File: config.mk
export PLATFORM = asap7
export DESIGN_NAME = axioma_ext_int
export DESIGN_NICKNAME = d
export VERILOG_FILES = /design/src/rtl/axioma_ext_int.sv
export SDC_FILE = /design/constraint.sdc
export NUM_CORES = 1
export LEC_CHECK = 0
export BUFFER_PORTS_ARGS = -buffer_cell BUFx3_ASAP7_75t_R
export CAP_MARGIN = 20
export CELL_PAD_IN_SITES_DETAIL_PLACEMENT = 1
export CELL_PAD_IN_SITES_GLOBAL_PLACEMENT = 2
export CORE_ASPECT_RATIO = 0.6
export CORE_MARGIN = 1
export CORE_UTILIZATION = 35
export CORNER = BC
export CTS_CLUSTER_SIZE = 12
export DETAILED_ROUTE_END_ITERATION = 10
export GPL_TIMING_DRIVEN = 0
export HOLD_SLACK_MARGIN = 5.0
export PLACE_DENSITY = 0.84
export RECOVER_POWER = 50
export SLEW_MARGIN = 0
export SYNTH_ARGS = -nofsm -noshare
export SYNTH_HDL_FRONTEND = slang
export SYNTH_SLANG_ARGS = --single-unit
File: constraint.sdc
# times in ps, capacitances in fF
create_clock -name clk -period 190 [get_ports clk]
set_clock_uncertainty 15 [all_clocks]
set_input_delay 19 -clock clk [delete_from_list [all_inputs] [get_ports clk]]
set_output_delay 19 -clock clk [all_outputs]
set_load 1 [all_outputs]
File: src/rtl/axioma_ext_int.sv
// INT0/INT1 and PCINT0-23 front end: pin sync, sense control, EIFR/PCIFR flags, io registers.
// Flags set SYNC_STAGES+1 edges after a pin is captured; no backpressure, reads are combinational.
module axioma_ext_int #(
    parameter int SYNC_STAGES = 2
) (
    input  logic       clk,
    input  logic       reset_n,
    input  logic [1:0] int_pins,
    input  logic [23:0] pcint_pins,
    input  logic [7:0] io_addr,
    input  logic [7:0] io_wdata,
    input  logic       io_we,
    input  logic       io_re,
    output logic [7:0] io_rdata,
    output logic       io_hit,
    input  logic       vec_ack,
    input  logic [5:0] vec_num,
    output logic [1:0] int_req,
    output logic [2:0] pcint_req,
    output logic [7:0] eimsk_reg,
    output logic [7:0] eifr_reg,
    output logic [7:0] pcicr_reg,
    output logic [7:0] pcifr_reg,
    output logic [7:0] pcmsk0_reg,
    output logic [7:0] pcmsk1_reg,
    output logic [7:0] pcmsk2_reg
);
    localparam logic [7:0] ADDR_PCIFR  = 8'h3B;
    localparam logic [7:0] ADDR_EIFR   = 8'h3C;
    localparam logic [7:0] ADDR_EIMSK  = 8'h3D;
    localparam logic [7:0] ADDR_PCICR  = 8'h68;
    localparam logic [7:0] ADDR_EICRA  = 8'h69;
    localparam logic [7:0] ADDR_PCMSK0 = 8'h6B;
    localparam logic [7:0] ADDR_PCMSK1 = 8'h6C;
    localparam logic [7:0] ADDR_PCMSK2 = 8'h6D;
    localparam int NPIN    = 26;
    localparam int ARM_MAX = SYNC_STAGES + 1;
    localparam int ARM_W   = $clog2(ARM_MAX + 1);

    logic [SYNC_STAGES-1:0][NPIN-1:0] sync_q, sync_d;
    logic [NPIN-1:0]  prev_q, prev_d;
    logic [ARM_W-1:0] arm_q, arm_d;
    logic [3:0] eicra_q, eicra_d;
    logic [1:0] eimsk_q, eimsk_d, eifr_q, eifr_d;
    logic [2:0] pcicr_q, pcicr_d, pcifr_q, pcifr_d;
    logic [7:0] pcmsk0_q, pcmsk0_d, pcmsk2_q, pcmsk2_d;
    logic [6:0] pcmsk1_q, pcmsk1_d;

    logic [NPIN-1:0] cur, tog;
    logic            armed;
    logic [1:0]      int_set, eifr_clr;
    logic [2:0]      pc_set, pcifr_clr;
    logic [7:0]      rd_val;
    logic            unused_pcint15;

    assign cur            = sync_q[SYNC_STAGES-1];
    assign tog            = cur ^ prev_q;
    assign armed          = (arm_q == ARM_W'(ARM_MAX));
    assign unused_pcint15 = tog[15];

    always_comb begin
        sync_d[0] = {int_pins, pcint_pins};
        for (int i = 1; i < SYNC_STAGES; i++) begin
            sync_d[i] = sync_q[i-1];
        end
        prev_d = cur;
        arm_d  = armed ? arm_q : arm_q + ARM_W'(1);
    end

    // Edge detection is held off until the sync chain has flushed its reset zeros.
    always_comb begin
        int_set = '0;
        for (int n = 0; n < 2; n++) begin
            case (eicra_q[2*n +: 2])
                2'b01:   int_set[n] = tog[24+n];
                2'b10:   int_set[n] = tog[24+n] & ~cur[24+n];
                2'b11:   int_set[n] = tog[24+n] & cur[24+n];
                default: int_set[n] = 1'b0;
            endcase
        end
        int_set   = int_set & {2{armed}};
        pc_set[0] = |(tog[7:0]   & pcmsk0_q);
        pc_set[1] = |(tog[14:8]  & pcmsk1_q);
        pc_set[2] = |(tog[23:16] & pcmsk2_q);
        pc_set    = pc_set & {3{armed}};
    end

    always_comb begin
        eifr_clr  = {vec_ack && (vec_num == 6'd2), vec_ack && (vec_num == 6'd1)};
        pcifr_clr = {vec_ack && (vec_num == 6'd5), vec_ack && (vec_num == 6'd4),
                     vec_ack && (vec_num == 6'd3)};
        if (io_we && io_addr == ADDR_EIFR)  eifr_clr  = eifr_clr  | io_wdata[1:0];
        if (io_we && io_addr == ADDR_PCIFR) pcifr_clr = pcifr_clr | io_wdata[2:0];
        eifr_d  = int_set | (eifr_q & ~eifr_clr);
        pcifr_d = pc_set  | (pcifr_q & ~pcifr_clr);

        eicra_d  = (io_we && io_addr == ADDR_EICRA)  ? io_wdata[3:0] : eicra_q;
        eimsk_d  = (io_we && io_addr == ADDR_EIMSK)  ? io_wdata[1:0] : eimsk_q;
        pcicr_d  = (io_we && io_addr == ADDR_PCICR)  ? io_wdata[2:0] : pcicr_q;
        pcmsk0_d = (io_we && io_addr == ADDR_PCMSK0) ? io_wdata      : pcmsk0_q;
        pcmsk1_d = (io_we && io_addr == ADDR_PCMSK1) ? io_wdata[6:0] : pcmsk1_q;
        pcmsk2_d = (io_we && io_addr == ADDR_PCMSK2) ? io_wdata      : pcmsk2_q;
    end

    always_ff @(posedge clk or negedge reset_n) begin
        if (!reset_n) begin
            sync_q   <= '0;
            prev_q   <= '0;
            arm_q    <= '0;
            eicra_q  <= '0;
            eimsk_q  <= '0;
            eifr_q   <= '0;
            pcicr_q  <= '0;
            pcifr_q  <= '0;
            pcmsk0_q <= '0;
            pcmsk1_q <= '0;
            pcmsk2_q <= '0;
        end else begin
            sync_q   <= sync_d;
            prev_q   <= prev_d;
            arm_q    <= arm_d;
            eicra_q  <= eicra_d;
            eimsk_q  <= eimsk_d;
            eifr_q   <= eifr_d;
            pcicr_q  <= pcicr_d;
            pcifr_q  <= pcifr_d;
            pcmsk0_q <= pcmsk0_d;
            pcmsk1_q <= pcmsk1_d;
            pcmsk2_q <= pcmsk2_d;
        end
    end

    // Low-level sense bypasses the flag and follows the synchronized pin directly.
    always_comb begin
        for (int n = 0; n < 2; n++) begin
            if (eicra_q[2*n +: 2] == 2'b00) int_req[n] = ~cur[24+n] & eimsk_q[n];
            else                            int_req[n] = eifr_q[n] & eimsk_q[n];
        end
        pcint_req = pcifr_q & pcicr_q;
    end

    assign eimsk_reg  = {6'd0, eimsk_q};
    assign eifr_reg   = {6'd0, eifr_q};
    assign pcicr_reg  = {5'd0, pcicr_q};
    assign pcifr_reg  = {5'd0, pcifr_q};
    assign pcmsk0_reg = pcmsk0_q;
    assign pcmsk1_reg = {1'b0, pcmsk1_q};
    assign pcmsk2_reg = pcmsk2_q;

    always_comb begin
        io_hit = 1'b1;
        rd_val = 8'h00;
        case (io_addr)
            ADDR_PCIFR:  rd_val = pcifr_reg;
            ADDR_EIFR:   rd_val = eifr_reg;
            ADDR_EIMSK:  rd_val = eimsk_reg;
            ADDR_PCICR:  rd_val = pcicr_reg;
            ADDR_EICRA:  rd_val = {4'd0, eicra_q};
            ADDR_PCMSK0: rd_val = pcmsk0_reg;
            ADDR_PCMSK1: rd_val = pcmsk1_reg;
            ADDR_PCMSK2: rd_val = pcmsk2_reg;
            default:     io_hit = 1'b0;
        endcase
        io_rdata = (io_re && io_hit) ? rd_val : 8'h00;
    end
endmodule

File: asap7_excerpts/config.mk
# Some lines of asap7/config.mk
# A value set with ?= is a default, which the design's own settings replace.
export DONT_USE_CELLS          = *x1p*_ASAP7* *xp*_ASAP7*
export DONT_USE_CELLS          += SDF* ICG*
export MIN_ROUTING_LAYER       ?= M2
export MIN_CLK_ROUTING_LAYER   ?= M4
export MAX_ROUTING_LAYER       ?= M7
File: asap7_excerpts/tech.lef
# Some lines of asap7/lef/asap7_tech_1x_201209.lef
LAYER M2
  TYPE ROUTING ;
  DIRECTION HORIZONTAL ;
  WIDTH 0.018 ;
  PITCH 0.045 0.036 ;
END M2
LAYER M3
  TYPE ROUTING ;
  DIRECTION VERTICAL ;
  PITCH 0.036 ;
  WIDTH 0.018 ;
END M3
LAYER M4
  TYPE ROUTING ;
  DIRECTION HORIZONTAL ;
  PITCH 0.048 ;
  WIDTH 0.024 ;
END M4
LAYER M5
  TYPE ROUTING ;
  DIRECTION VERTICAL ;
  PITCH 0.048 ;
  WIDTH 0.024 ;
END M5
LAYER M6
  TYPE ROUTING ;
  DIRECTION HORIZONTAL ;
  PITCH 0.064 ;
  WIDTH 0.032 ;
END M6
LAYER M7
  TYPE ROUTING ;
  DIRECTION VERTICAL ;
  PITCH 0.064 ;
  WIDTH 0.032 ;
  TYPE ROUTING ;
  DIRECTION VERTICAL ;
END M7
# Some lines of asap7/lef/asap7sc7p5t_28_R_1x_220121a.lef
SITE asap7sc7p5t
  CLASS CORE ;
  SIZE 0.054 BY 0.270 ;
END asap7sc7p5t
File: asap7_excerpts/setRC.tcl
# Some lines of asap7/setRC.tcl
# Resistance in kohm and capacitance in fF, per um of wire. Final timing uses extracted values instead.
set_layer_rc -layer M2 -resistance 4.62311E-02 -capacitance 1.84542E-01
set_layer_rc -layer M3 -resistance 3.63251E-02 -capacitance 1.53955E-01
set_layer_rc -layer M4 -resistance 2.03083E-02 -capacitance 1.89434E-01
set_layer_rc -layer M5 -resistance 1.93005E-02 -capacitance 1.71593E-01
set_layer_rc -layer M6 -resistance 1.18619E-02 -capacitance 1.76146E-01
set_layer_rc -layer M7 -resistance 1.25311E-02 -capacitance 1.47030E-01
set_wire_rc -signal -resistance 3.23151E-02 -capacitance 1.73323E-01
set_wire_rc -clock -resistance 5.13971E-02 -capacitance 1.44549E-01
File: asap7_excerpts/cells.lib
/* Parts of the Liberty data used for synthesis and timing (excerpt, values as in the source).
   Cells: for some kinds of gate, the type with the most instances after synthesis of run 1. Some
   cells of the worst setup path after layout of run 1 are included. Delay tables are given for some
   arcs of that path. All files have the units and conditions of the first. Other cells, attributes
   and tables are omitted. */
/* asap7/lib/NLDM/asap7sc7p5t_AO_RVT_FF_nldm_211120.lib.gz */
library (asap7sc7p5t_AO_RVT_FF_nldm_211120) {
  delay_model : table_lookup;
  capacitive_load_unit (1,ff);
  leakage_power_unit : "1pW";
  time_unit : "1ps";
  voltage_unit : "1V";
  input_threshold_pct_fall : 50;
  input_threshold_pct_rise : 50;
  nom_temperature : 0;
  nom_voltage : 0.77;
  output_threshold_pct_fall : 50;
  output_threshold_pct_rise : 50;
  slew_lower_threshold_pct_fall : 10;
  slew_lower_threshold_pct_rise : 10;
  slew_upper_threshold_pct_fall : 90;
  slew_upper_threshold_pct_rise : 90;
  operating_conditions (PVT_0P77V_0C) {
    process : 1;
    temperature : 0;
    voltage : 0.77;
  }
  lu_table_template (delay_template_7x7_x1) {
    variable_1 : input_net_transition;
    variable_2 : total_output_net_capacitance;
  }
  cell (AO21x1_ASAP7_75t_R) {
    area : 0.08748;
    leakage_power () {
      value : 82.0151;
    }
    pin (Y) {
      direction : output;
      function : "(A1 * A2) + (B)";
    }
    pin (A1) {
      direction : input;
      capacitance : 0.620008;
    }
    pin (A2) {
      direction : input;
      capacitance : 0.634173;
    }
    pin (B) {
      direction : input;
      capacitance : 0.634463;
    }
  }
  cell (AOI21x1_ASAP7_75t_R) {
    area : 0.11664;
    pin (Y) {
      direction : output;
      function : "(!A1 * !B) + (!A2 * !B)";
      timing () {
        related_pin : "A1";
        timing_sense : negative_unate;
        timing_type : combinational;
        cell_rise (delay_template_7x7_x1) {
          index_1 ("5, 10, 20, 40, 80, 160, 320");
          index_2 ("0.36, 0.72, 1.44, 2.88, 5.76, 11.52, 23.04");
          values ( \
            "5.96814, 7.00437, 8.97875, 12.7661, 20.1556, 34.7842, 63.9627", \
            "6.90835, 8.06032, 10.0689, 13.8955, 21.3279, 36.0135, 65.1987", \
            "8.19471, 9.52115, 11.8893, 16.1288, 23.6446, 38.3999, 67.5834", \
            "10.0914, 11.7436, 14.5985, 19.5889, 28.0893, 42.9824, 72.2318", \
            "12.8026, 14.9031, 18.5292, 24.7752, 35.0048, 51.9836, 82.2085", \
            "16.9301, 19.694, 24.4606, 32.3027, 45.0723, 65.3918, 100.019", \
            "23.0616, 26.7893, 33.0203, 43.1364, 59.5542, 85.3671, 126.967" \
          );
        }
      }
    }
    pin (A1) {
      direction : input;
      capacitance : 1.23979;
    }
    pin (A2) {
      direction : input;
      capacitance : 1.08977;
    }
    pin (B) {
      direction : input;
      capacitance : 1.24162;
    }
  }
}
/* asap7/lib/NLDM/asap7sc7p5t_INVBUF_RVT_FF_nldm_220122.lib.gz */
library (asap7sc7p5t_INVBUF_RVT_FF_nldm_211120) {
  lu_table_template (delay_template_7x7_x1) {
    variable_1 : input_net_transition;
    variable_2 : total_output_net_capacitance;
  }
  cell (BUFx3_ASAP7_75t_R) {
    area : 0.08748;
    pin (Y) {
      direction : output;
      function : "A";
      timing () {
        related_pin : "A";
        timing_sense : positive_unate;
        timing_type : combinational;
        cell_rise (delay_template_7x7_x1) {
          index_1 ("5, 10, 20, 40, 80, 160, 320");
          index_2 ("1.44, 2.88, 5.76, 11.52, 23.04, 46.08, 92.16");
          values ( \
            "11.5991, 13.2707, 16.1685, 21.4832, 31.7658, 52.1587, 92.8633", \
            "13.1278, 14.7776, 17.6644, 22.9715, 33.2555, 53.6453, 94.3518", \
            "15.8255, 17.495, 20.3944, 25.6585, 35.9459, 56.3511, 97.0527", \
            "19.397, 21.1285, 24.0605, 29.4169, 39.6587, 60.0748, 100.767", \
            "24.01, 25.8579, 28.8689, 34.2457, 44.549, 64.9698, 105.804", \
            "29.7434, 31.8028, 35.0564, 40.4207, 50.6544, 71.1613, 111.883", \
            "36.184, 38.5544, 42.1955, 48.0169, 58.3653, 78.6883, 119.356" \
          );
        }
      }
    }
    pin (A) {
      direction : input;
      capacitance : 0.693513;
    }
  }
  cell (INVx1_ASAP7_75t_R) {
    area : 0.04374;
    leakage_power () {
      value : 32.6162;
    }
    pin (Y) {
      direction : output;
      function : "!A";
    }
    pin (A) {
      direction : input;
      capacitance : 0.683716;
    }
  }
}
/* asap7/lib/NLDM/asap7sc7p5t_SEQ_RVT_FF_nldm_220123.lib */
library (asap7sc7p5t_SEQ_RVT_FF_nldm_220123) {
  cell (DFFASRHQNx1_ASAP7_75t_R) {
    area : 0.37908;
    leakage_power () {
      value : 190.671;
    }
    pin (QN) {
      direction : output;
      function : "IQN";
    }
    pin (CLK) {
      direction : input;
      capacitance : 0.503152;
    }
    pin (D) {
      direction : input;
      capacitance : 0.623429;
    }
    pin (RESETN) {
      direction : input;
      capacitance : 0.802909;
    }
    pin (SETN) {
      direction : input;
      capacitance : 1.16446;
    }
    ff (IQN,IQNN) {
      clear : "!SETN";
      clocked_on : "CLK";
      next_state : "!D";
      preset : "!RESETN";
    }
  }
}
Word-level counts from Yosys, hierarchy flattened --
Index checks and enable logic that the tools add are counted.
Word-level totals: input port bits 53, logic and storage cells 87, flip-flop bits (word level) 117, output and inout bits 70
Operators by class: $add $sub $neg 1, mux-type cells 9, bitwise gates (word level) 25, reduce and logical (&&, ||, !) cells 20, eq/ne operators 20
Operators with widths (count):
- $pmux W8 S8 | 1
- $eq A8 B7 Y1 const B | 5
- $xor A26 B26 Y26 | 1
- $eq A8 B6 Y1 const B | 3
- $reduce_or A8 Y1 | 3
- $and A8 B8 Y8 | 2
- $logic_and A1 B1 Y1 | 14
- $eq A6 B2 Y1 const B | 2
- $eq A6 B3 Y1 const B | 2
- $eq A2 B2 Y1 const B | 5
- $and A3 B3 Y3 | 3
- $and A1 B1 Y1 | 8
- $mux W8 | 1
- $and A7 B7 Y7 | 1
- $reduce_or A7 Y1 | 1
- $eq A6 B1 Y1 const B | 1
- $or A3 B3 Y3 | 2
- $pmux W1 S3 | 2
- $and A2 B2 Y2 | 2
- $eq A2 B1 Y1 const B | 2
- $logic_not A2 Y1 | 2
- $or A2 B2 Y2 | 2
- $mux W1 | 3
- $mux W3 | 1
- 5 further kinds | 6

Logic depth before layout (Yosys ltp) --
Gate-level depths: netlist of run 1.
depth after elaboration 7, mapped depth 8, gate-level depth less buffers 5

Least setup slack after synthesis of run 1 --
Ideal clock, no wire load.
path kind input port to output port, start point input io_addr[6], end point output io_rdata[3], slack 21.7 ps, required time 156.0 ps, buffers on the path 1, cell stages on the path 6, data arrival time 134.3 ps, cell sequence INVx1 -> OR4x2 -> OR2x2 -> BUFx3 -> OA222x2 -> AOI21x1
On the way: longest elaborated chain between the ends 5, elaborated cells on any way between the ends 13, classes of those cells eq/ne (8); mux (3); reduce/logical (2)
RTL lines:
- start, declared | line 10 | input logic [7:0] io_addr,
- $eq A8 B6 Y1 or $eq A8 B7 Y1 (tied branches) | line 153 | case (io_addr)
- $reduce_or A8 Y1 (no line)
- $mux W1 | line 153
- $logic_and A1 B1 Y1 | line 164 | io_rdata = (io_re && io_hit) ? rd_val : 8'h00;
- $mux W8 (*) | line 164
- end, declared | line 14 | output logic [7:0] io_rdata,
Mark *: on every way between the ends. The rest lies on a longest branch, timed or not.

Final worst setup path of run 1 --
start point register eifr_q[0], end point output io_rdata[0]
On the way: longest elaborated chain between the ends 2
RTL lines:
- start, declared | line 44 | logic [1:0] eimsk_q, eimsk_d, eifr_q, eifr_d;
- start signal, assigned | line 124 | eifr_q <= eifr_d;
- $pmux W8 S8 | line 153
- $mux W8 | line 164
No other way between the ends.

Cells and area after synthesis of run 1, for the excerpt's cell types --
Instances and area:
- DFFASRHQNx1 | count 114, total area 43.215 µm²
- INVx1 | count 103, total area 4.505 µm²
- AO21x1 | count 26, total area 2.274 µm²
- AOI21x1 | count 4, total area 0.467 µm²
- BUFx3 | count 2, total area 0.175 µm²
- types not in the excerpt (31) | count 201, total area 21.724 µm²
- all cells | count 450, total area 72.361 µm²

Cell delays on the worst setup path of the routed design of run 1 --
Extracted parasitics: loads include the wires, and delays are computed at the effective capacitance, not at the whole load.
Launch: path kind flip-flop to output port, launch clock arrival 61.2 ps
Arc by arc:
- DFFASRHQNx1 | timing arc CLK -> QN, transitions rise -> fall, input wire delay 0.0 ps, input transition 11.5 ps, fanout 2, load capacitance 1.50 fF, arc delay 42.6 ps
- OA33x2 | timing arc A1 -> Y, transitions fall -> fall, input wire delay 0.2 ps, input transition 19.5 ps, fanout 1, load capacitance 0.59 fF, arc delay 30.2 ps
- OA211x2 | timing arc B -> Y, transitions fall -> fall, input wire delay 0.0 ps, input transition 9.9 ps, fanout 1, load capacitance 1.37 fF, arc delay 27.0 ps
- AOI21x1 | timing arc A1 -> Y, transitions fall -> rise, input wire delay 0.1 ps, input transition 10.9 ps, fanout 1, load capacitance 1.48 fF, arc delay 10.3 ps
- BUFx3 | timing arc A -> Y, transitions rise -> rise, input wire delay 0.3 ps, input transition 20.7 ps, fanout 1, load capacitance 1.23 fF, arc delay 15.7 ps
At the end point: data arrival time 187.6 ps, required time 156.0 ps, slack -31.6 ps

==> impl_metrics.prom, run 1 <==
# TYPE chip_impl_metric gauge
chip_impl_info{name="run_status",value="finished with violations"} 1
chip_impl_info{name="failed_checks",value="setup timing"} 1
chip_impl_metric{name="power.ir.vdd_worst",unit="mV"} 8.600
chip_impl_metric{name="detailed_routing_iterations_pass_1",unit=""} 6
chip_impl_metric{name="route.vias.total",unit=""} 6199
chip_impl_metric{name="initial_core_utilization",unit="%"} 36.17
chip_impl_info{name="critical_path.endpoint_type",value="output pin"} 1
chip_impl_metric{name="layout_min_cycle_time",unit="ps"} 221.6
chip_impl_info{name="most_used_flip_flop_cell_after_synthesis",value="DFFASRHQNx1_ASAP7_75t_R"} 1
chip_impl_metric{name="syn-mean-instance-area",unit="sq um"} 0.1608
chip_impl_metric{name="timing.max_slew.rel_slack",unit="%"} 47.73
chip_impl_metric{name="ys_async_rst_share",unit="%"} 100.0
chip_impl_metric{name="drv_cap",unit=""} 0
chip_impl_info{name="ctsRootBufferMaster",value="BUFx4_ASAP7_75t_R"} 1
chip_impl_metric{name="ys_ff_latch",unit=""} 114
chip_impl_metric{name="critical_path.max_fanout",unit=""} 2
chip_impl_metric{name="track_usage",unit="%"} 9.240
chip_impl_metric{name="ant_nets",unit=""} 0
chip_impl_metric{name="iter_0_drt_violations",unit=""} 94
chip_impl_metric{name="placement_cell_area",unit="sq um"} 89.64
chip_impl_metric{name="post-route-drc-count",unit=""} 0
chip_impl_metric{name="synth.top_cell.area_share",unit="%"} 59.72
chip_impl_info{name="clock_tree_from_tritoncts",value="done"} 1
chip_impl_metric{name="cts-buffers-inserted",unit=""} 17
chip_impl_metric{name="globalRoute.totalOverflow",unit=""} 0
chip_impl_metric{name="synth_seq_area_share",unit="%"} 59.72
chip_impl_metric{name="setup_violations",unit=""} 31
chip_impl_metric{name="wirelength_m2",unit="microns"} 794
chip_impl_metric{name="tightest_slew",unit="ps"} 167.3
chip_impl_info{name="reg2reg_to",value="pcifr_q[1]"} 1
chip_impl_metric{name="yosys.cell_types.count",unit=""} 36
chip_impl_metric{name="synthesis.yosys.warnings",unit=""} 1
chip_impl_metric{name="cts_max_level",unit=""} 4
chip_impl_metric{name="static_leak",unit="nW"} 63.58
chip_impl_metric{name="worst-endpoint-arrival",unit="ps"} 188
chip_impl_metric{name="wire_per_inst",unit="microns"} 2.030
chip_impl_metric{name="synthCells",unit=""} 450
chip_impl_metric{name="num_rows",unit=""} 40
chip_impl_metric{name="worst_r2r_path_depth",unit=""} 5
chip_impl_metric{name="numPlacedInstances",unit=""} 763
chip_impl_metric{name="routed_wirelength",unit="microns"} 2105
chip_impl_metric{name="pwr_density_cell",unit="mW/mm^2"} 20060
chip_impl_metric{name="io_buffer_count",unit=""} 96
chip_impl_metric{name="core_region_area",unit="sq um"} 200.0
chip_impl_info{name="regToRegStartpoint",value="cur[10]"} 1
chip_impl_metric{name="ios",unit=""} 123
chip_impl_metric{name="cts.sinks",unit=""} 114
chip_impl_metric{name="drive_above_1_share",unit="%"} 50.68
chip_impl_metric{name="area_growth",unit="%"} 55.83
chip_impl_info{name="critPathCapture",value="io_rdata[0]"} 1
chip_impl_metric{name="layout_setup_ws",unit="ps"} -31.59
chip_impl_metric{name="chipWidth",unit="microns"} 20.56
chip_impl_info{name="timing.critical_path.from",value="eifr_q[0]"} 1
chip_impl_metric{name="final_min_period_over_clock_period",unit="%"} 116.6
chip_impl_metric{name="hpwlAfterDp",unit="microns"} 1327
chip_impl_metric{name="multiInputGateArea",unit="sq um"} 21.46
chip_impl_metric{name="fillerInstances",unit=""} 1455
chip_impl_metric{name="pin_count_of_the_biggest_net_entering_global_routing",unit=""} 43
chip_impl_info{name="setup_repair_after_global_routing_missed_its_margin",value="yes"} 1
chip_impl_metric{name="finalWeightedCongestion",unit=""} 0.5686
chip_impl_metric{name="die_height",unit="microns"} 13.14
chip_impl_metric{name="post_synth_instance_area",unit="sq um"} 72.36
chip_impl_metric{name="route.detailed.vias_per_inst",unit=""} 5.978
chip_impl_metric{name="grt_pass1_wl",unit="microns"} 3110
chip_impl_metric{name="nets",unit=""} 997
chip_impl_metric{name="fin_area",unit="sq um"} 112.8
chip_impl_info{name="holdCritPathClass",value="primary input to async pin"} 1
chip_impl_metric{name="m4_length",unit="microns"} 231
chip_impl_info{name="critPathLaunchType",value="flop"} 1
chip_impl_metric{name="clock.fmax",unit="MHz"} 4513
chip_impl_metric{name="r2r_slack",unit="ps"} 13
chip_impl_metric{name="stdcell_count",unit=""} 1037
chip_impl_metric{name="finalHoldViolCount",unit=""} 0
chip_impl_info{name="post_synth_main_area_contributors",value="DFFASRHQNx1_ASAP7_75t_R 60%, INVx1_ASAP7_75t_R 6.2%, XOR2x2_ASAP7_75t_R 5.1%"} 1
chip_impl_metric{name="cts_buffer_depth",unit=""} 2
chip_impl_metric{name="worst_setup_hold_path_clk_slew",unit="ps"} 12
chip_impl_metric{name="num_antenna_cells",unit=""} 0
chip_impl_info{name="synth_largest_area_cell",value="DFFASRHQNx1_ASAP7_75t_R"} 1
chip_impl_info{name="path_class",value="flop to output pin"} 1
chip_impl_metric{name="insertion_delay",unit="ps"} 62
chip_impl_metric{name="m3RoutedLength",unit="microns"} 1014
chip_impl_metric{name="timing.critical_path.required",unit="ps"} 156
chip_impl_metric{name="dieArea",unit="sq um"} 270.1
chip_impl_metric{name="final_max_slew_viol_count",unit=""} 0
chip_impl_metric{name="first_global_vias",unit=""} 5819
chip_impl_metric{name="seq_area",unit="sq um"} 43.22
[final cells by class]
type	count	share of cell area, %
timing repair buffer	341	23.86
inverter	106	4.254
clock buffer	21	3.672
buffer	32	2.664
multi-input combinational	195	19.03
clock inverter	11	0.8146
sequential	114	38.32
tap	80	2.069
tie	137	5.314
[cell families after synthesis]
family / after synthesis / synth area share [%]
AO/OA/AOI/OAI: 75 / 11.95
XOR/XNOR: 23 / 5.098
buffers and inverters: 139 / 10.66
flip-flops: 114 / 59.72
other: 2 / 0.1209
AND/OR/NAND/NOR: 97 / 12.45
[power by group]
| part | leakage, nW | switching [mW] | internal (mW) |
|---|---|---|---|
| combinational | 45.2 | 0.166 | 0.218 |
| sequential | 13.8 | 0.0325 | 0.782 |
| clock | 4.60 | 0.423 | 0.641 |
| total | 63.6 | 0.621 | 1.64 |
[layer usage]
metal	track usage (%)	share of wire (%)
M5	2.767	3.0
M4	3.623	11
M7	0	0
M6	0	0
M2	21.42	38
M3	17.71	48
[metrics by stage]
step / total power, mW / setup WS [ps] / TNS, ps / util, % / hold WS (ps)
3_5_place_dp: 1.092 / -19.81 / -121.8 / 44.81 / 4.250
6_report: 2.262 / -31.59 / -183.7 / 56.37 / 1.425
4_1_cts: 2.233 / -32.25 / -180.9 / 54.30 / -37.63
3_3_place_gp: 1.084 / -17.50 / -108.9 / 44.49 / 4.181
2_1_floorplan: 0.9765 / 21.68 / 0 / - / -12.90
5_1_grt: 2.321 / -38.13 / -391.5 / 56.37 / 4.355
[Yosys cell counts, types with 2 or more instances]
cell,n
BUFx12f_ASAP7_75t_R,2
BUFx2_ASAP7_75t_R,26
DFFASRHQNx1_ASAP7_75t_R,114
BUFx6f_ASAP7_75t_R,3
AOI22x1_ASAP7_75t_R,2
AO21x2_ASAP7_75t_R,4
INVx2_ASAP7_75t_R,3
AO32x1_ASAP7_75t_R,5
OA222x2_ASAP7_75t_R,8
OR4x1_ASAP7_75t_R,13
XOR2x2_ASAP7_75t_R,23
AND3x1_ASAP7_75t_R,6
OA21x2_ASAP7_75t_R,7
OA211x2_ASAP7_75t_R,5
AO22x1_ASAP7_75t_R,10
OR3x1_ASAP7_75t_R,7
AND5x1_ASAP7_75t_R,2
AND4x1_ASAP7_75t_R,6
AOI21x1_ASAP7_75t_R,4
OR2x2_ASAP7_75t_R,4
INVx1_ASAP7_75t_R,103
BUFx3_ASAP7_75t_R,2
NAND2x1_ASAP7_75t_R,18
NOR2x1_ASAP7_75t_R,26
OA33x2_ASAP7_75t_R,2
AO21x1_ASAP7_75t_R,26
AND2x2_ASAP7_75t_R,10
[cells in the final DEF, fill, tap and decap left out, drive strengths merged]
master     Yosys  layout
AND2          10      10
AND3           6       6
AND4           6       6
AND5           2       2
AO21          30      30
AO22          10      10
AO222          1       1
AO32           5       5
AOI21          4       4
AOI22          2       2
BUF           33     394
DFFASRHQN    114     114
INV          106     117
NAND2         19      19
NOR2          27      27
OA21           7       7
OA211          5       5
OA22           1       1
OA222          8       8
OA33           2       2
OR2            4       4
OR3            8       8
OR4           14      14
OR5            1       1
TIEHI          1     114
TIELO          1      23
XOR2          23      23
[worst min path at each step]
stage	cells past startpoint	slack, ps	start	endpoint
3_3_place_gp	1	4	pcint_pins[22]	sync_d[48]
4_1_cts	3	-38	pcint_pins[11]	sync_d[37]
5_1_grt	5	4	reset_n	eimsk_q[0]
3_5_place_dp	1	4	pcint_pins[16]	sync_d[42]
2_1_floorplan	0	-13	reset_n	arm_q[0]
6_report	5	1	reset_n	eimsk_q[0]
[critical path, stage by stage (launching register included)]
cell	delay, ps
DFFASRHQNx1_ASAP7_75t_R	43
OA33x2_ASAP7_75t_R	30
OA211x2_ASAP7_75t_R	27
AOI21x1_ASAP7_75t_R	10
BUFx3_ASAP7_75t_R	16
[timing repair]
item	4_1_cts	5_1_grt
setup endpoints to repair	10	10
hold buffers	164	57
resized for setup	12	9
hold endpoints to repair	134	15
setup buffers	19	3
pin swaps	11	4
Power figures use the tool's default switching activity.
==> run 2: changes to the inputs <==
--- a/config.mk
+++ b/config.mk
@@ -7,17 +7,15 @@
 export LEC_CHECK = 0
 export BUFFER_PORTS_ARGS = -buffer_cell BUFx3_ASAP7_75t_R
 export CAP_MARGIN = 20
-export CELL_PAD_IN_SITES_DETAIL_PLACEMENT = 1
-export CELL_PAD_IN_SITES_GLOBAL_PLACEMENT = 2
 export CORE_ASPECT_RATIO = 0.6
-export CORE_MARGIN = 1
+export CORE_MARGIN = 1.2
 export CORE_UTILIZATION = 35
 export CORNER = BC
 export CTS_CLUSTER_SIZE = 12
 export DETAILED_ROUTE_END_ITERATION = 10
 export GPL_TIMING_DRIVEN = 0
 export HOLD_SLACK_MARGIN = 5.0
-export PLACE_DENSITY = 0.84
+export PLACE_DENSITY = 0.64
 export RECOVER_POWER = 50
 export SLEW_MARGIN = 0
 export SYNTH_ARGS = -nofsm -noshare
==> impl_metrics.prom, run 2 (synthesized netlist as in run 1, its figures left out) <==
# TYPE chip_impl_metric gauge
chip_impl_metric{name="cell_internal_pwr",unit="mW"} 1.585
chip_impl_metric{name="chipWidth",unit="microns"} 20.96
chip_impl_metric{name="tightest_slew",unit="ps"} 200.9
chip_impl_metric{name="grt_pass1_wl",unit="microns"} 2806
chip_impl_metric{name="route.vias.total",unit=""} 6036
chip_impl_metric{name="power.ir.vdd_worst",unit="mV"} 7.734
chip_impl_metric{name="drive_above_1_share",unit="%"} 50.37
chip_impl_metric{name="timing.critical_path.required",unit="ps"} 156
chip_impl_metric{name="worst_setup_hold_path_clk_slew",unit="ps"} 12
chip_impl_info{name="failed_checks",value="setup timing"} 1
chip_impl_metric{name="timing.max_slew.rel_slack",unit="%"} 37.22
chip_impl_metric{name="numPlacedInstances",unit=""} 762
chip_impl_metric{name="cts-buffers-inserted",unit=""} 17
chip_impl_metric{name="area_growth",unit="%"} 55.03
chip_impl_info{name="final_common_cell",value="BUFx2_ASAP7_75t_R"} 1
chip_impl_metric{name="dieArea",unit="sq um"} 283.8
chip_impl_info{name="final_cell_mix",value="276 x BUFx2_ASAP7_75t_R, 114 x DFFASRHQNx1_ASAP7_75t_R, 114 x TIEHIx1_ASAP7_75t_R, 98 x INVx1_ASAP7_75t_R, 85 x BUFx3_ASAP7_75t_R"} 1
chip_impl_info{name="critical_path.endpoint_type",value="output pin"} 1
chip_impl_metric{name="post-route-drc-count",unit=""} 0
chip_impl_metric{name="routed_wirelength",unit="microns"} 1887
chip_impl_info{name="run_status",value="finished with violations"} 1
chip_impl_metric{name="worst-endpoint-arrival",unit="ps"} 189
chip_impl_metric{name="fillerInstances",unit=""} 1054
chip_impl_metric{name="layout_setup_ws",unit="ps"} -33.42
chip_impl_metric{name="route.detailed.vias_per_inst",unit=""} 5.832
chip_impl_metric{name="power.share.switching",unit="%"} 28.68
chip_impl_metric{name="design_power_total",unit="mW"} 2.222
chip_impl_metric{name="sum_neg_setup_slack",unit="ps"} -155.0
chip_impl_metric{name="io_buffer_count",unit=""} 96
chip_impl_metric{name="die_height",unit="microns"} 13.54
chip_impl_metric{name="stdcell_count",unit=""} 1035
chip_impl_metric{name="wire_per_inst",unit="microns"} 1.823
chip_impl_info{name="holdCritPathClass",value="primary input to flop"} 1
chip_impl_info{name="critPathLaunchType",value="flop"} 1
chip_impl_metric{name="switchingPower",unit="uW"} 637.3
chip_impl_metric{name="grt.m3_usage",unit="%"} 15.25
chip_impl_metric{name="power_frac_clock",unit="%"} 46.5
chip_impl_metric{name="critical_path.max_fanout",unit=""} 3
chip_impl_info{name="clock_tree_from_tritoncts",value="done"} 1
chip_impl_metric{name="drv_cap",unit=""} 0
chip_impl_metric{name="pin_count_of_the_biggest_net_entering_global_routing",unit=""} 61
chip_impl_metric{name="final_min_period_over_clock_period",unit="%"} 117.6
chip_impl_metric{name="cts_max_level",unit=""} 4
chip_impl_metric{name="sequentialPowerShare",unit="%"} 36.7
chip_impl_metric{name="iter_0_drt_violations",unit=""} 154
chip_impl_metric{name="final_max_slew_viol_count",unit=""} 0
chip_impl_metric{name="num_rows",unit=""} 40
chip_impl_metric{name="finalWeightedCongestion",unit=""} 0.5670
chip_impl_metric{name="setup_violations",unit=""} 10
chip_impl_metric{name="worst_r2r_path_depth",unit=""} 5
chip_impl_metric{name="clock.fmax",unit="MHz"} 4476
chip_impl_metric{name="timing.hold.ws",unit="ps"} 6.657
chip_impl_info{name="global_route.peak_usage_layer",value="M2"} 1
chip_impl_metric{name="layout_min_cycle_time",unit="ps"} 223.4
chip_impl_info{name="ctsRootBufferMaster",value="BUFx4_ASAP7_75t_R"} 1
chip_impl_metric{name="nets",unit=""} 995
chip_impl_metric{name="detailed_routing_iterations_pass_1",unit=""} 4
chip_impl_metric{name="first_global_vias",unit=""} 5571
chip_impl_metric{name="hpwlAfterDp",unit="microns"} 1300
chip_impl_metric{name="ant_nets",unit=""} 0
chip_impl_metric{name="initial_core_utilization",unit="%"} 36.28
chip_impl_metric{name="groute.layer.m2.usage",unit="%"} 17.78
chip_impl_metric{name="power.combinational.fraction",unit="%"} 16.8
chip_impl_metric{name="seq_area",unit="sq um"} 43.22
chip_impl_metric{name="use_m4",unit="%"} 4.205
chip_impl_metric{name="finalHoldViolCount",unit=""} 0
chip_impl_metric{name="cts_buffer_depth",unit=""} 2
chip_impl_metric{name="pwr_density_cell",unit="mW/mm^2"} 19810
chip_impl_metric{name="multiInputGateArea",unit="sq um"} 21.42
chip_impl_metric{name="ios",unit=""} 123
chip_impl_metric{name="track_usage",unit="%"} 7.968
chip_impl_metric{name="hold_depth",unit=""} 5
chip_impl_metric{name="num_antenna_cells",unit=""} 0
chip_impl_metric{name="core_region_area",unit="sq um"} 199.5
chip_impl_metric{name="cts.sinks",unit=""} 114
chip_impl_info{name="setup_repair_after_global_routing_missed_its_margin",value="yes"} 1
chip_impl_metric{name="insertion_delay",unit="ps"} 64
chip_impl_metric{name="globalRoute.totalOverflow",unit=""} 0
chip_impl_metric{name="static_leak",unit="nW"} 62.54
chip_impl_info{name="path_class",value="flop to output pin"} 1
==> run 2: changes by cell type in the layout (fill, tap and decap cells not counted), moves of 2 or more <==
cell,before,now
BUFx2_ASAP7_75t_R,274,276
INVx1_ASAP7_75t_R,96,98
BUFx12_ASAP7_75t_R,3,0
BUFx6f_ASAP7_75t_R,7,5
BUFx8_ASAP7_75t_R,0,2
INVx5_ASAP7_75t_R,2,5
INVx3_ASAP7_75t_R,6,2
INVx2_ASAP7_75t_R,9,7
INVx4_ASAP7_75t_R,4,6
==> run 2: layer usage <==
| layer | wire length (microns) | part of all wire, % | vias to the layer above |
|---|---|---|---|
| M3 | 867 | 46 | 433 |
| M5 | 67 | 3.6 | 0 |
| M6 | 0 | 0 | 0 |
| M4 | 271 | 14 | 88 |
| M2 | 680 | 36 | 3249 |
| M7 | 0 | 0 | - |
| M1 | - | - | 2266 |
==> run 2: power by group through the flow <==
stage                     combinational (mW)  clock [mW]  sequential [mW]
after floorplan                        0.151           0            0.825
after global placement                 0.250           0            0.834
after detailed placement               0.256           0            0.833
after CTS                              0.347        1.04            0.815
after global routing                   0.392        1.07            0.818
final                                  0.373        1.03            0.816
==> run 2: final cells by class <==
type / instances / area share (%)
multi-input combinational: 195 / 19.09
tap: 80 / 2.080
timing repair buffer: 339 / 23.45
tie: 137 / 5.342
inverter: 106 / 4.263
clock inverter: 13 / 1.261
sequential: 114 / 38.52
clock buffer: 19 / 3.314
buffer: 32 / 2.677
==> run 2: worst max-delay path, stage by stage (launching register included) <==
cell                     delay (ps)
DFFASRHQNx1_ASAP7_75t_R          50
OR3x1_ASAP7_75t_R                25
OA211x2_ASAP7_75t_R              28
AOI21x1_ASAP7_75t_R               9
BUFx3_ASAP7_75t_R                15
==> run 2: repair_timing <==
| item | 4_1_cts | 5_1_grt |
|---|---|---|
| gates resized for setup | 9 | 9 |
| setup buffers | 16 | 2 |
| pin swaps | 13 | 3 |
| endpoints found under the hold margin | 122 | 17 |
| setup endpoints to repair | 10 | 12 |
| hold buffers | 166 | 58 |
==> run 2: path summary, 6_finish.rpt <==
path                                  start     endpoint  slack, ps
worst max-delay path             eimsk_q[0]  io_rdata[0]        -33
min in group asynchronous           reset_n      cur[22]         46
worst max register to register      cur[18]   pcifr_q[2]         11
max in group asynchronous           reset_n     arm_q[0]         56
worst min register to register   sync_d[45]      cur[19]         13
worst min-delay path            io_wdata[0]   eicra_q[0]          7
==> run 2: through the flow <==
| stage | cell area [sq um] | worst slack (ps) | utilization (%) |
|---|---|---|---|
| after CTS | 108.1 | -34.94 | 54.22 |
| after global routing | 112.2 | -39.23 | 56.24 |
| after detailed placement | 89.32 | -16.98 | 44.78 |
| after global placement | 89.00 | -15.21 | 44.62 |
| after floorplan | 78.27 | 21.68 | - |
| final | 112.2 | -33.42 | 56.24 |
==> run 3: changes to the inputs <==
--- a/config.mk
+++ b/config.mk
@@ -16,7 +16,7 @@
 export GPL_TIMING_DRIVEN = 0
 export HOLD_SLACK_MARGIN = 5.0
 export PLACE_DENSITY = 0.64
-export RECOVER_POWER = 50
+export RECOVER_POWER = 100
 export SLEW_MARGIN = 0
 export SYNTH_ARGS = -nofsm -noshare
 export SYNTH_HDL_FRONTEND = slang
==> impl_metrics.prom, run 3 (synthesized netlist as in run 1, its figures left out) <==
# TYPE chip_impl_metric gauge
chip_impl_metric{name="sequentialPowerShare",unit="%"} 36.8
chip_impl_info{name="final_cell_mix",value="308 x BUFx2_ASAP7_75t_R, 114 x DFFASRHQNx1_ASAP7_75t_R, 114 x TIEHIx1_ASAP7_75t_R, 101 x INVx1_ASAP7_75t_R, 58 x BUFx3_ASAP7_75t_R"} 1
chip_impl_metric{name="cts_buffer_depth",unit=""} 2
chip_impl_metric{name="multiInputGateArea",unit="sq um"} 21.39
chip_impl_info{name="hold_path_startpoint",value="io_wdata[4]"} 1
chip_impl_metric{name="tightest_slew",unit="ps"} 198.2
chip_impl_info{name="final_common_cell",value="BUFx2_ASAP7_75t_R"} 1
chip_impl_metric{name="route.detailed.vias_per_inst",unit=""} 5.814
chip_impl_metric{name="wirelength_m2",unit="microns"} 674
chip_impl_metric{name="static_leak",unit="nW"} 60.30
chip_impl_info{name="critPathLaunchType",value="flop"} 1
chip_impl_metric{name="layout_setup_ws",unit="ps"} -34.24
chip_impl_metric{name="timing.hold.ws",unit="ps"} 6.515
chip_impl_metric{name="finalHoldViolCount",unit=""} 0
chip_impl_metric{name="hold_depth",unit=""} 6
chip_impl_metric{name="stdcell_count",unit=""} 1035
chip_impl_metric{name="setup_violations",unit=""} 10
chip_impl_metric{name="area_growth",unit="%"} 53.60
chip_impl_info{name="holdCritPathClass",value="primary input to flop"} 1
chip_impl_info{name="setup_repair_after_global_routing_missed_its_margin",value="yes"} 1
chip_impl_metric{name="critical_path.max_fanout",unit=""} 3
chip_impl_metric{name="m3RoutedLength",unit="microns"} 863
chip_impl_metric{name="finalWeightedCongestion",unit=""} 0.5670
chip_impl_info{name="regToRegStartpoint",value="cur[18]"} 1
chip_impl_metric{name="cell_internal_pwr",unit="mW"} 1.579
chip_impl_metric{name="io_buffer_count",unit=""} 96
chip_impl_metric{name="seq_area",unit="sq um"} 43.22
chip_impl_metric{name="timing.critical_path.depth",unit=""} 4
chip_impl_metric{name="nets",unit=""} 995
chip_impl_metric{name="track_usage",unit="%"} 7.968
chip_impl_metric{name="detailed_routing_iterations_pass_1",unit=""} 4
chip_impl_metric{name="number_of_buffers_and_inverters_on_the_critical_path",unit=""} 1
chip_impl_metric{name="power.ir.vdd_worst",unit="mV"} 7.512
chip_impl_metric{name="drv_cap",unit=""} 0
chip_impl_metric{name="insertion_delay",unit="ps"} 64
chip_impl_metric{name="timing.max_slew.rel_slack",unit="%"} 38.06
chip_impl_metric{name="pre_cts_ws",unit="ps"} -16.98
chip_impl_metric{name="sum_neg_setup_slack",unit="ps"} -183.8
chip_impl_metric{name="switchingPower",unit="uW"} 635.7
chip_impl_metric{name="cts_max_level",unit=""} 4
chip_impl_metric{name="hpwlAfterDp",unit="microns"} 1300
chip_impl_info{name="endpoint_with_the_worst_hold_slack",value="pcmsk2_reg[4]"} 1
chip_impl_metric{name="numPlacedInstances",unit=""} 762
chip_impl_metric{name="pin_count_of_the_biggest_net_entering_global_routing",unit=""} 61
chip_impl_info{name="path_class",value="flop to output pin"} 1
chip_impl_metric{name="wire_per_inst",unit="microns"} 1.823
chip_impl_metric{name="worst-endpoint-arrival",unit="ps"} 190
chip_impl_metric{name="post-route-drc-count",unit=""} 0
chip_impl_metric{name="ant_nets",unit=""} 0
chip_impl_info{name="critical_path.cell_chain",value="OR3x1 > OA211x2 > AOI21x1 > BUFx3"} 1
chip_impl_metric{name="dieArea",unit="sq um"} 283.8
chip_impl_info{name="ctsRootBufferMaster",value="BUFx4_ASAP7_75t_R"} 1
chip_impl_metric{name="grt_pass1_wl",unit="microns"} 2806
chip_impl_metric{name="m4_length",unit="microns"} 278
chip_impl_metric{name="routed_wirelength",unit="microns"} 1887
chip_impl_metric{name="ios",unit=""} 123
chip_impl_metric{name="power.share.switching",unit="%"} 28.70
chip_impl_metric{name="num_antenna_cells",unit=""} 0
chip_impl_metric{name="first_global_vias",unit=""} 5571
chip_impl_metric{name="power.combinational.fraction",unit="%"} 16.6
chip_impl_metric{name="worst_r2r_path_depth",unit=""} 5
chip_impl_metric{name="fillerInstances",unit=""} 1079
chip_impl_metric{name="clock.fmax",unit="MHz"} 4460
chip_impl_metric{name="pwr_density_cell",unit="mW/mm^2"} 19930
chip_impl_metric{name="cts-buffers-inserted",unit=""} 17
chip_impl_info{name="clock_tree_from_tritoncts",value="done"} 1
chip_impl_metric{name="route.vias.total",unit=""} 6017
chip_impl_metric{name="chipWidth",unit="microns"} 20.96
chip_impl_metric{name="power_frac_clock",unit="%"} 46.6
chip_impl_metric{name="core_region_area",unit="sq um"} 199.5
chip_impl_metric{name="timing.critical_path.required",unit="ps"} 156
chip_impl_info{name="critical_path.endpoint_type",value="output pin"} 1
chip_impl_metric{name="final_min_period_over_clock_period",unit="%"} 118.0
chip_impl_metric{name="initial_core_utilization",unit="%"} 36.28
chip_impl_info{name="failed_checks",value="setup timing"} 1
chip_impl_metric{name="worst_setup_hold_path_clk_slew",unit="ps"} 11
chip_impl_info{name="run_status",value="finished with violations"} 1
chip_impl_metric{name="final_max_slew_viol_count",unit=""} 0
chip_impl_metric{name="r2r_slack",unit="ps"} 10
chip_impl_metric{name="layout_min_cycle_time",unit="ps"} 224.2
chip_impl_info{name="critical-path-top-delay-family",value="flip-flops"} 1
chip_impl_info{name="critical_path.slowest_cell",value="DFFASRHQNx1_ASAP7_75t_R"} 1
chip_impl_metric{name="iter_0_drt_violations",unit=""} 167
chip_impl_metric{name="num_rows",unit=""} 40
chip_impl_info{name="reg2reg_to",value="pcifr_q[2]"} 1
chip_impl_metric{name="die_height",unit="microns"} 13.54
chip_impl_metric{name="critical_path.max_stage_delay",unit="ps"} 51
chip_impl_metric{name="drive_above_1_share",unit="%"} 49.84
chip_impl_metric{name="cts.sinks",unit=""} 114
chip_impl_metric{name="globalRoute.totalOverflow",unit=""} 0
run 3: cell types whose count changed in the layout (fill, tap and decap cells not counted):
| cell | before | now |
|---|---|---|
| BUFx3_ASAP7_75t_R | 85 | 58 |
| OR4x2_ASAP7_75t_R | 1 | 0 |
| BUFx12f_ASAP7_75t_R | 3 | 1 |
| INVx1_ASAP7_75t_R | 98 | 101 |
| INVx2_ASAP7_75t_R | 7 | 4 |
| OR3x2_ASAP7_75t_R | 2 | 1 |
| BUFx2_ASAP7_75t_R | 276 | 308 |
| BUFx6f_ASAP7_75t_R | 5 | 3 |
| OR4x1_ASAP7_75t_R | 13 | 14 |
| BUFx4f_ASAP7_75t_R | 2 | 1 |
| OR3x1_ASAP7_75t_R | 6 | 7 |
run 3: final cells by class:
class / instances / share of cell area [%]
Buffer: 32 / 2.230
Clock buffer: 19 / 3.345
Clock inverter: 13 / 1.272
Inverter: 106 / 4.263
Multi-Input combinational cell: 195 / 19.24
Sequential cell: 114 / 38.88
Tap cell: 80 / 2.099
Tie cell: 137 / 5.392
Timing Repair Buffer: 339 / 23.27
run 3: what timing repair did:
action / 4_1_cts / 5_1_grt
hold endpoints to repair: 122 / 17
setup endpoints to repair: 10 / 12
pin swaps: 13 / 3
gates resized for setup: 9 / 9
setup buffers: 16 / 2
hold buffers: 166 / 58
run 3: per-layer routing:
| metal | track usage (%) | share of wire (%) |
|---|---|---|
| M4 | 4.205 | 15 |
| M7 | 0 | 0 |
| M5 | 2.141 | 3.7 |
| M6 | 0 | 0 |
| M3 | 15.25 | 46 |
| M2 | 17.78 | 36 |
run 3: worst max-delay path by stage:
stage                        endpoint  slack (ps)       start
after floorplan           io_rdata[3]          22  io_addr[6]
after global placement    io_rdata[3]         -15  io_addr[6]
after detailed placement  io_rdata[3]         -17  io_addr[6]
after CTS                 io_rdata[0]         -35   eifr_q[0]
after global routing      io_rdata[0]         -39   eifr_q[0]
final                     io_rdata[0]         -34  eimsk_q[0]
run 3: power groups by stage:
stage / Combinational [mW] / Clock (mW) / Sequential (mW)
after floorplan: 0.151 / 0 / 0.825
after global placement: 0.250 / 0 / 0.834
after detailed placement: 0.256 / 0 / 0.833
after CTS: 0.347 / 1.04 / 0.815
after global routing: 0.386 / 1.07 / 0.818
final: 0.367 / 1.03 / 0.815
run 3: tightest hold or removal path, stage by stage:
cell and delay (ps):
BUFx2_ASAP7_75t_R 10, BUFx2_ASAP7_75t_R 12, BUFx2_ASAP7_75t_R 12, BUFx3_ASAP7_75t_R 11, BUFx2_ASAP7_75t_R 14, AO21x1_ASAP7_75t_R 15
run 3: per-stage QoR:
step / area, sq um / utilization (%) / power (mW)
floorplan: 78.27 / - / 0.9765
global placement: 89.00 / 44.62 / 1.084
detailed placement: 89.32 / 44.78 / 1.089
CTS: 108.1 / 54.22 / 2.200
global route: 111.1 / 55.72 / 2.278
finish: 111.1 / 55.72 / 2.215
